==> src/rtl/pdes_mc_pkg.sv <==
// Shared memory-controller definitions for the PHOLD core array:
// command encodings, request/response field widths, grouped field structs
// and the position of the core-ID tag inside rtnctl.
package pdes_mc_pkg;

    localparam int MC_CMD_W  = 3;
    localparam int MC_SCMD_W = 4;
    localparam int MC_VADR_W = 48;
    localparam int MC_DATA_W = 64;
    localparam int MC_SIZE_W = 2;

    typedef enum logic [MC_CMD_W-1:0] {
        MC_CMD_IDLE = 3'd0,
        MC_CMD_RD   = 3'd1,
        MC_CMD_WR   = 3'd2
    } mc_cmd_e;

    // Request fields that travel unchanged from a core to the MC.
    typedef struct packed {
        logic [MC_CMD_W-1:0]  cmd;
        logic [MC_SCMD_W-1:0] scmd;
        logic [MC_VADR_W-1:0] vadr;
        logic [MC_SIZE_W-1:0] size;
        logic [MC_DATA_W-1:0] data;
    } mc_rq_fields_t;

    // Response fields that travel unchanged from the MC to a core.
    typedef struct packed {
        logic [MC_CMD_W-1:0]  cmd;
        logic [MC_SCMD_W-1:0] scmd;
        logic [MC_DATA_W-1:0] data;
    } mc_rs_fields_t;

    // The core-ID tag occupies the top id_w bits of an rtnctl_w-bit rtnctl.
    function automatic int core_tag_lsb(input int rtnctl_w, input int id_w);
        return rtnctl_w - id_w;
    endfunction

endpackage

==> src/rtl/rr_arbiter.sv <==
// Round-robin arbiter: grants the first requester found when searching
// upward from ptr, wrapping modulo NUM_CORES (NUM_CORES is a power of 2,
// so the wrap is the natural overflow of the index width).
module rr_arbiter #(
    parameter int NUM_CORES = 8,
    parameter int IDX_W     = $clog2(NUM_CORES)
) (
    input  logic [NUM_CORES-1:0] req,
    input  logic [IDX_W-1:0]     ptr,
    input  logic                 enable,
    output logic [NUM_CORES-1:0] grant,
    output logic [IDX_W-1:0]     grant_idx,
    output logic                 grant_vld
);

    logic [IDX_W-1:0] cand;

    // Priority search starting at ptr; the first hit wins.
    always_comb begin
        // NOTE: every output gets a default before the loop so no path leaves
        // a variable unassigned, which would otherwise infer a latch.
        grant     = '0;
        grant_idx = '0;
        grant_vld = 1'b0;
        cand      = '0;
        for (int i = 0; i < NUM_CORES; i++) begin
            cand = ptr + IDX_W'(i);
            if (enable && !grant_vld && req[cand]) begin
                grant_vld       = 1'b1;
                grant[cand]     = 1'b1;
                grant_idx       = cand;
            end
        end
    end

endmodule

==> src/rtl/mc_port_mux.sv <==
// Merges requests from NUM_CORES PHOLD cores onto a single MC port and routes
// MC responses back to the issuing core via a core-ID tag in the top rtnctl
// bits. One request register stage, one response register stage.
// Optional build macro MC_PORT_MUX_STATS_EN adds saturating 64-bit counters
// for grants, MC stall cycles and multi-requester cycles.
module mc_port_mux
    import pdes_mc_pkg::*;
#(
    parameter int NUM_CORES       = 8,
    parameter int MC_RTNCTL_WIDTH = 32,
    parameter int CORE_ID_W       = $clog2(NUM_CORES),
    parameter int CORE_RTNCTL_W   = MC_RTNCTL_WIDTH - CORE_ID_W
) (
    input  logic                             clk,
    input  logic                             reset,

    input  logic [NUM_CORES-1:0]             core_rq_vld,
    input  logic [MC_CMD_W*NUM_CORES-1:0]    core_rq_cmd,
    input  logic [MC_SCMD_W*NUM_CORES-1:0]   core_rq_scmd,
    input  logic [MC_VADR_W*NUM_CORES-1:0]   core_rq_vadr,
    input  logic [MC_SIZE_W*NUM_CORES-1:0]   core_rq_size,
    input  logic [CORE_RTNCTL_W*NUM_CORES-1:0] core_rq_rtnctl,
    input  logic [MC_DATA_W*NUM_CORES-1:0]   core_rq_data,
    output logic [NUM_CORES-1:0]             core_rq_stall,

    output logic                             mc_rq_vld,
    output logic [MC_CMD_W-1:0]              mc_rq_cmd,
    output logic [MC_SCMD_W-1:0]             mc_rq_scmd,
    output logic [MC_VADR_W-1:0]             mc_rq_vadr,
    output logic [MC_SIZE_W-1:0]             mc_rq_size,
    output logic [MC_RTNCTL_WIDTH-1:0]       mc_rq_rtnctl,
    output logic [MC_DATA_W-1:0]             mc_rq_data,
    output logic                             mc_rq_flush,
    input  logic                             mc_rq_stall,

    input  logic                             mc_rs_vld,
    input  logic [MC_CMD_W-1:0]              mc_rs_cmd,
    input  logic [MC_SCMD_W-1:0]             mc_rs_scmd,
    input  logic [MC_RTNCTL_WIDTH-1:0]       mc_rs_rtnctl,
    input  logic [MC_DATA_W-1:0]             mc_rs_data,
    output logic                             mc_rs_stall,

    output logic [NUM_CORES-1:0]             core_rs_vld,
    output logic [MC_CMD_W-1:0]              core_rs_cmd,
    output logic [MC_SCMD_W-1:0]             core_rs_scmd,
    output logic [CORE_RTNCTL_W-1:0]         core_rs_rtnctl,
    output logic [MC_DATA_W-1:0]             core_rs_data,
`ifdef MC_PORT_MUX_STATS_EN
    output logic [63:0]                      stat_grants,
    output logic [63:0]                      stat_mc_stall_cycles,
    output logic [63:0]                      stat_conflicts,
`endif
    input  logic [NUM_CORES-1:0]             core_rs_stall
);

    localparam int TAG_LSB = core_tag_lsb(MC_RTNCTL_WIDTH, CORE_ID_W);

    // ------------------------------------------------------------------
    // Request path
    // ------------------------------------------------------------------
    logic                     rq_free;
    logic [NUM_CORES-1:0]     grant;
    logic [CORE_ID_W-1:0]     grant_idx;
    logic                     grant_vld;
    logic [CORE_ID_W-1:0]     rr_ptr;
    mc_rq_fields_t            win_fields;
    logic [CORE_RTNCTL_W-1:0] win_rtnctl;
    mc_rq_fields_t            mc_rq_q;

    // The output register can accept a new entry when empty or being drained.
    assign rq_free = !mc_rq_vld || !mc_rq_stall;

    rr_arbiter #(
        .NUM_CORES (NUM_CORES),
        .IDX_W     (CORE_ID_W)
    ) u_rr_arbiter (
        .req       (core_rq_vld),
        .ptr       (rr_ptr),
        .enable    (rq_free),
        .grant     (grant),
        .grant_idx (grant_idx),
        .grant_vld (grant_vld)
    );

    // Only the granted core sees stall low; everyone is held off during reset.
    assign core_rq_stall = reset ? '1 : ~grant;

    // Pick the winning core's slice out of each packed request bus.
    always_comb begin
        win_fields.cmd  = core_rq_cmd [MC_CMD_W*grant_idx  +: MC_CMD_W];
        win_fields.scmd = core_rq_scmd[MC_SCMD_W*grant_idx +: MC_SCMD_W];
        win_fields.vadr = core_rq_vadr[MC_VADR_W*grant_idx +: MC_VADR_W];
        win_fields.size = core_rq_size[MC_SIZE_W*grant_idx +: MC_SIZE_W];
        win_fields.data = core_rq_data[MC_DATA_W*grant_idx +: MC_DATA_W];
        win_rtnctl      = core_rq_rtnctl[CORE_RTNCTL_W*grant_idx +: CORE_RTNCTL_W];
    end

    // Request register: loads the winner when free, holds while the MC stalls.
    always_ff @(posedge clk) begin
        // NOTE: state updates use non-blocking assignments so every register
        // samples the pre-edge values regardless of statement order.
        if (reset) begin
            // NOTE: the payload is reset as well as the valid because the
            // outputs are required to read zero out of reset.
            mc_rq_vld    <= 1'b0;
            mc_rq_q      <= '0;
            mc_rq_rtnctl <= '0;
            rr_ptr       <= '0;
        end else if (rq_free) begin
            mc_rq_vld <= grant_vld;
            if (grant_vld) begin
                mc_rq_q      <= win_fields;
                // Tag lands in rtnctl[TAG_LSB +: CORE_ID_W].
                mc_rq_rtnctl <= {grant_idx, win_rtnctl};
                rr_ptr       <= grant_idx + CORE_ID_W'(1);
            end
        end
    end

    assign mc_rq_cmd   = mc_rq_q.cmd;
    assign mc_rq_scmd  = mc_rq_q.scmd;
    assign mc_rq_vadr  = mc_rq_q.vadr;
    assign mc_rq_size  = mc_rq_q.size;
    assign mc_rq_data  = mc_rq_q.data;
    assign mc_rq_flush = 1'b0;

    // ------------------------------------------------------------------
    // Response path
    // ------------------------------------------------------------------
    logic                     rs_vld_q;
    logic [CORE_ID_W-1:0]     rs_dst_q;
    logic [CORE_RTNCTL_W-1:0] rs_rtnctl_q;
    mc_rs_fields_t            rs_q;
    logic                     rs_free;

    // The response register frees up once its destination core accepts it.
    assign rs_free     = !rs_vld_q || !core_rs_stall[rs_dst_q];
    assign mc_rs_stall = !reset && !rs_free;

    // Response register: captures the MC response and decodes its destination.
    always_ff @(posedge clk) begin
        if (reset) begin
            rs_vld_q    <= 1'b0;
            rs_dst_q    <= '0;
            rs_rtnctl_q <= '0;
            rs_q        <= '0;
        end else if (rs_free) begin
            rs_vld_q <= mc_rs_vld;
            if (mc_rs_vld) begin
                rs_dst_q    <= mc_rs_rtnctl[TAG_LSB +: CORE_ID_W];
                rs_rtnctl_q <= mc_rs_rtnctl[CORE_RTNCTL_W-1:0];
                rs_q        <= '{cmd: mc_rs_cmd, scmd: mc_rs_scmd, data: mc_rs_data};
            end
        end
    end

    // One-hot valid toward the destination core; payload is broadcast.
    always_comb begin
        core_rs_vld = '0;
        if (rs_vld_q) begin
            core_rs_vld[rs_dst_q] = 1'b1;
        end
    end

    assign core_rs_cmd    = rs_q.cmd;
    assign core_rs_scmd   = rs_q.scmd;
    assign core_rs_data   = rs_q.data;
    assign core_rs_rtnctl = rs_rtnctl_q;

`ifdef MC_PORT_MUX_STATS_EN
    // ------------------------------------------------------------------
    // Statistics
    // ------------------------------------------------------------------
    logic multi_req;

    function automatic logic [63:0] sat_inc(input logic [63:0] v);
        return (&v) ? v : v + 64'd1;
    endfunction

    // More than one requester: clearing the lowest set bit leaves something.
    assign multi_req = (core_rq_vld & (core_rq_vld - NUM_CORES'(1))) != '0;

    // Saturating event counters.
    always_ff @(posedge clk) begin
        if (reset) begin
            stat_grants          <= '0;
            stat_mc_stall_cycles <= '0;
            stat_conflicts       <= '0;
        end else begin
            if (grant_vld) begin
                stat_grants <= sat_inc(stat_grants);
            end
            if (mc_rq_vld && mc_rq_stall) begin
                stat_mc_stall_cycles <= sat_inc(stat_mc_stall_cycles);
            end
            if (multi_req && rq_free) begin
                stat_conflicts <= sat_inc(stat_conflicts);
            end
        end
    end
`endif

endmodule
==> config.mk <==
export PLATFORM = ihp-sg13g2
export DESIGN_NAME = mc_port_mux
export DESIGN_NICKNAME = d
export VERILOG_FILES = /design/src/rtl/pdes_mc_pkg.sv /design/src/rtl/rr_arbiter.sv /design/src/rtl/mc_port_mux.sv
export SDC_FILE = /design/constraint.sdc
export NUM_CORES = 1
export LEC_CHECK = 0
export CAP_MARGIN = 30
export CORE_AREA = 18 18 528 531
export DETAILED_ROUTE_END_ITERATION = 16
export DIE_AREA = 0 0 546 549
export DONT_BUFFER_PORTS = 1
export PLACE_DENSITY_LB_ADDON = 0.1
export SYNTH_ARGS = -nofsm -noshare
export SYNTH_HDL_FRONTEND = slang
export SYNTH_SLANG_ARGS = --single-unit
==> constraint.sdc <==
create_clock -name clk -period 2.93 [get_ports clk]
set_clock_uncertainty 0.15 [all_clocks]
set_input_delay 0.7325 -clock clk [delete_from_list [all_inputs] [get_ports clk]]
set_output_delay 0.7325 -clock clk [all_outputs]
set_load 0.03 [all_outputs]
==> metrics.yaml, run 1 <==
setup_path:
  path_cells: "mux2_1, a221oi_1, nand3_1, a221oi_1, buf_2, buf_2, nand2_2, a21oi_2, mux2_1, and2_1, and2_1, o21ai_1, buf_4"
  reg2regPathDepth: 25
  crit_type: "in2out"
  critical_path_required_ns: 2.05
  critPathBufInv: 3
  crit_path_start_kind: "primary input"
  cp.arrival_ns: 2.42
  worstSetupPathDepth: 13
  cp-end-kind: "primary output"
  critPathTopFamily: "compound AO/OA/AOI/OAI gates"
  crit_fanout: 4
  slowest_delay_ns: 0.22
  crit_slowest_cell: "a221oi_1"
final_layout:
  nets: 5479
  syn2layout_area_growth_pct: 29.6
  multiInputGateArea_um2: 24600
  fillers: 18573
  drive_gt1_frac: 0.152
  fin_cells: 4166
  regArea_um2: 12800
synth:
  yosysSeqAreaShare: 0.281
  yosys_warnings: 1
  synth_area_per_cell_um2: 13.8
  ys_ff_latch: 261
  synth_most_common_cell: "inv_1"
  yosysTopAreaCellShare: 0.281
  syn_area_um2: 45500
  yosys-top-cells-area: "dfrbpq_1 (28%), mux2_1 (13%), a21o_1 (8.6%)"
  ys_top_cells_by_count: "inv_1 (605), o21ai_1 (320), mux2_1 (314)"
  ys.flop_type: "dfrbpq_1"
  syn_inst: 3286
  yosysTopAreaCell: "dfrbpq_1"
  yosysUniqueCellTypes: 42
grt:
  antenna_found_initial: 6
  grt_pass1_wl_mm: 312
  grt_pass1_vias: 28434
  grt_max_degree: 120
  grt.total_usage: 0.101
  grt-ovfl-total: 0
drt:
  wirelength_mm: 247
  vias: 26823
  ant_nets: 0
  routed_via_density: 6.44
  drc: 0
  drt-initial-drc-count: 1852
  avgRoutedWirePerCell_um: 59.3
  first_pass_iters: 5
run:
  drv_cap: 0
clocking:
  ctsHoldBuffers: 0
  cts_tree: "done"
  cts_root_buffer: "buf_16"
  cts_max_path_buffers: 3
  cts.sinks: 261
  clock_latency_ns: 0.32
  ctsHtreeMaxLevel: 3
  cts_made_buffers: 42
  clk_pin_slew_ns: 0.03
place:
  hpwl_mm: 218
  globalplace.congestion: 0.700
  placedCellCount: 3963
  portBuffers: 0
hold_path:
  hold_depth: 2
  min_path_type: "reg2reg"
die:
  initial_core_util: 0.175
  n_tap_cell: 0
  die_area_um2: 300000
  num_rows: 135
  core-area_um2: 260000
  die-height_um: 549
  num_io_pins: 1595
  die_w_um: 546
sta:
  whs_ns: 0.240
  tns_ns: -14.05
  setup_viol: 137
  drv_fanout: 0
  period_minus_slack_ns: 3.31
  relSlewSlack: 0.815
  hold_violations: 0
  rsz0062_at_grt: "true"
  worstMarginPinSlew_ns: 0.464
  fmax_mhz: 303
  maxSlewViolCount: 0
  min_period_over_period: 1.13
  setup_ws_ns: -0.376
outcome:
  status: "finished, violations left"
  violations: "setup timing"
-- worst paths after layout --
check / from / slack [ns] / end
max: core_rq_vld[1] / -0.38 / core_rq_stall[1]
min reg2reg: core_rs_data[62] / 0.24 / core_rs_data[62]
max reg2reg: rr_ptr[1] / -0.20 / mc_rq_scmd[2]
min: core_rs_data[62] / 0.24 / core_rs_data[62]
-- layout make-up --
type | count | share of cell area
timing repair buffer | 896 | 0.239
multi-input combinational | 2086 | 0.418
tie | 262 | 0.0322
inverter | 607 | 0.0561
antenna | 2 | 0.000185
sequential | 261 | 0.217
clock inverter | 3 | 0.000277
clock buffer | 49 | 0.0377
-- worst min-delay path: cells and delay by family (launching register included) --
family	cells	cell delay (ns)
AO/OA/AOI/OAI	1	0.06
flip-flops	1	0.24
AND/OR/NAND/NOR	1	0.06
-- layer usage --
metal,vias to the layer above,part of all wire,global-route usage,wire (um)
Metal2,13217,0.46,0.218,114000
Metal5,-,0.0039,0.00134,971
Metal4,28,0.027,0.00143,6680
Metal1,12890,-,-,-
Metal3,688,0.51,0.186,126000
-- cell usage in the layout (no fill, tap or decap), drive strengths merged, types with 13 or more instances in the layout --
cell	netlist	final
buf	330	945
inv	607	610
o21ai	320	320
mux2	314	314
a21o	309	309
tiehi	1	261
dfrbpq	261	261
nand2	236	236
and2	166	166
a22oi	162	162
a221oi	160	160
nand3b	149	149
a21oi	139	139
nor2	40	40
nor3	13	13
-- cells by family (layout without fill, tap and decap cells) --
kind of cell,Yosys count,in the layout,synth area share
compound gates,1090,1090,0.268
simple gates,674,674,0.138
mux,320,320,0.130
xor+xnor,2,2,0.000638
buf+inv,937,1555,0.182
other cells,2,264,0.000319
flops,261,261,0.281
-- sequential cells by signal (all words and copies together) (netlist names) --
| register | cells |
|---|---|
| rs_vld_q | 1 |
| mc_rq_vadr | 48 |
| mc_rq_cmd | 3 |
| mc_rq_size | 2 |
| core_rs_scmd | 4 |
| mc_rq_scmd | 4 |
| mc_rq_data | 64 |
| mc_rq_rtnctl | 32 |
| core_rs_rtnctl | 29 |
| core_rs_cmd | 3 |
| rr_ptr | 3 |
| mc_rq_vld | 1 |
| rs_dst_q | 3 |
| core_rs_data | 64 |
-- through the flow --
step	util	area [um2]	setup slack, ns
after floorplan	-	47400	-0.170
final	0.227	59000	-0.376
after global routing	0.227	59000	-0.565
after CTS	0.219	56900	-0.432
after detailed placement	0.196	51000	-0.727
after global placement	0.196	51000	-0.704
-- timing repair --
item | in CTS | in global routing
pin swaps | 147 | 193
endpoints found under the setup margin | 107 | 160
gates resized for setup | 264 | 196
setup buffers | 122 | 75
Power of run 1 is not shown: default switching activity piles up to over one toggle a cycle in this logic, so the estimate is an artifact.
==> run 2: changes to the inputs <==
Settings changed: SKIP_LAST_GASP from default to 1, TNS_END_PERCENT from default to 50.
==> run 2 against run 1 <==
Net effect: the run still ends with setup timing unresolved; register-to-register slack better by 0.06 ns; wire length down 0.91%; hold slack worse by 0.0028 ns; die area unchanged; first-iteration DRC count down 5.2%; via count down 1.9%; non-clock buffer count down 62; count of clock-buffer cells in the layout unchanged; critical path depth down 1; utilization down 0.91 points; critical path type unchanged; worst setup slack better by 0.079 ns; design area down 4.0%.
==> metrics.yaml, run 2 (same netlist as run 1, synthesis figures left out) <==
outcome:
  status: "finished, violations left"
  violations: "setup timing"
setup_path:
  critical_path_required_ns: 2.05  # about the same
  crit_path_start_kind: "primary input"
  crit_start: "core_rq_vld[3]"
  cp-end-kind: "primary output"
  crit_fanout: 5  # +1
  critPathBufInv: 4  # +1
  rr_startpoint: "rr_ptr[1]"
  critPathTopFamily: "simple AND/OR/NAND/NOR gates"
  crit_slowest_cell: "a221oi_1"
  cp.arrival_ns: 2.34  # -0.08 ns
  crit_type: "in2out"
  path_cells: "mux2_1, a221oi_1, buf_1, and3_1, buf_1, nand4_1, buf_2, mux2_1, a21oi_1, a221oi_1, buf_2, or2_2"
  slowest_delay_ns: 0.19  # -0.03 ns
final_layout:
  final_util: 0.218  # -0.00910
  design_area_um2: 56600  # -4.0%
  drive_gt1_frac: 0.142  # -0.0108
  nets: 5417  # -1.1%
  layout_common_cells: "inv_1 (606), buf_1 (357), o21ai_1 (320)"
  n_antenna_cell: 0  # -2
  syn2layout_area_growth_pct: 24.4
  layout_commonest_cell: "inv_1"
clocking:
  clk_pin_slew_ns: 0.03  # about the same
  clock_latency_ns: 0.31  # about the same
  cts.sinks: 261  # unchanged
  ctsHtreeMaxLevel: 3  # unchanged
  ctsHoldBuffers: 0  # unchanged
  cts_root_buffer: "buf_16"
  cts_max_path_buffers: 3  # unchanged
  cts_made_buffers: 42  # unchanged
  cts_tree: "done"
sta:
  hold_violations: 0  # unchanged
  worstMarginPinSlew_ns: 0.550  # +0.0855 ns
  min_period_over_period: 1.10  # -0.0269
  drv_fanout: 0  # unchanged
  period_minus_slack_ns: 3.23  # -0.0788 ns
  fmax_mhz: 310  # +2.4%
  relSlewSlack: 0.781  # -0.0341
  setup_ws_ns: -0.297  # +0.0788 ns
  rsz0062_at_grt: "true"
  setup_viol: 98  # -28%
  maxSlewViolCount: 0  # unchanged
drt:
  routed_via_density: 6.42  # -0.32%
  ant_nets: 0  # unchanged
  vias: 26320  # -1.9%
  avgRoutedWirePerCell_um: 59.7  # +0.66%
  drc: 0  # unchanged
  drt-initial-drc-count: 1755  # -5.2%
  wirelength_mm: 245  # -0.91%
  first_pass_iters: 4  # -1
die:
  die_w_um: 546  # unchanged
  num_rows: 135  # unchanged
  num_io_pins: 1595  # unchanged
  initial_core_util: 0.175  # unchanged
  core-area_um2: 260000  # unchanged
  n_tap_cell: 0  # unchanged
  die_area_um2: 300000  # unchanged
  die-height_um: 549  # unchanged
hold_path:
  min_from: "core_rs_rtnctl[0]"
  min_path_type: "reg2reg"
place:
  postPlaceCellArea_um2: 51500  # +0.81%
  place_ws_ns: -1.06  # -0.329 ns
  globalplace.congestion: 0.687  # -1.8%
  portBuffers: 0  # unchanged
  hpwl_mm: 218  # about the same
run:
  drv_cap: 0  # unchanged
grt:
  grt.total_usage: 0.101  # -0.000861
  antenna_found_initial: 2  # -4
  grt_max_degree: 120  # unchanged
  grt-ovfl-total: 0  # unchanged
  grt_pass1_vias: 28012  # -1.5%
  grt_pass1_wl_mm: 309  # -1.0%
run 2: changes by cell type in the layout (fill, tap and decap cells not counted), moves of 3 or more:
cell    previous run  this run
buf_16           162       109
buf_2            162       187
buf_4             84        67
buf_1            391       357
nor4_1             0         3
nor4_2             5         2
buf_8            146       163
mux2_1           277       300
mux2_2            37        14
run 2: layer usage:
layer | wire length, um | track usage
Metal2 | 111000 | 0.212
Metal3 | 128000 | 0.189
Metal5 | 642 | 0.000982
Metal4 | 4970 | 0.00116
run 2: final timing paths:
path                                          end  slack [ns]  depth (start not counted)
worst min register to register  core_rs_rtnctl[0]        0.24                          2
worst max register to register     mc_rq_vadr[34]       -0.14                         18
worst min-delay path            core_rs_rtnctl[0]        0.24                          2
worst max-delay path             core_rq_stall[3]       -0.30                         12
run 2: what timing repair did:
item	4_1_cts	5_1_grt
setup endpoints to repair	120	159
resized for setup	85	178
gates cloned	0	0
setup buffers	44	64
pin swaps	44	101
run 2: worst reg2reg max path: cells and delay by family, from the launching register on:
family,cells,stage delay (ns)
AND/OR/NAND/NOR,3,0.28
buffers and inverters,8,0.99
flip-flops,1,0.19
multiplexers,2,0.38
AO/OA/AOI/OAI,5,0.96
run 2: final cells by class:
cell class / count / area (um2)
Clock buffer: 49 / 2220
Clock inverter: 2 / 12.7
Sequential cell: 261 / 12800
Multi-Input combinational cell: 2086 / 24500
Fill cell: 18719 / 204000
Tie cell: 262 / 1900
Timing Repair Buffer: 834 / 11800
Inverter: 607 / 3310
run 2: per-stage QoR:
| step | hold slack [ns] | instances | setup TNS (ns) |
|---|---|---|---|
| floorplan | 0.216 | 3546 | -0.809 |
| global placement | 0.236 | 3963 | -56.38 |
| detailed placement | 0.238 | 3971 | -67.94 |
| CTS | 0.213 | 4046 | -6.70 |
| global route | 0.198 | 4101 | -37.63 |
| finish | 0.237 | 4101 | -8.72 |
Power of run 2 is left out for the same reason.
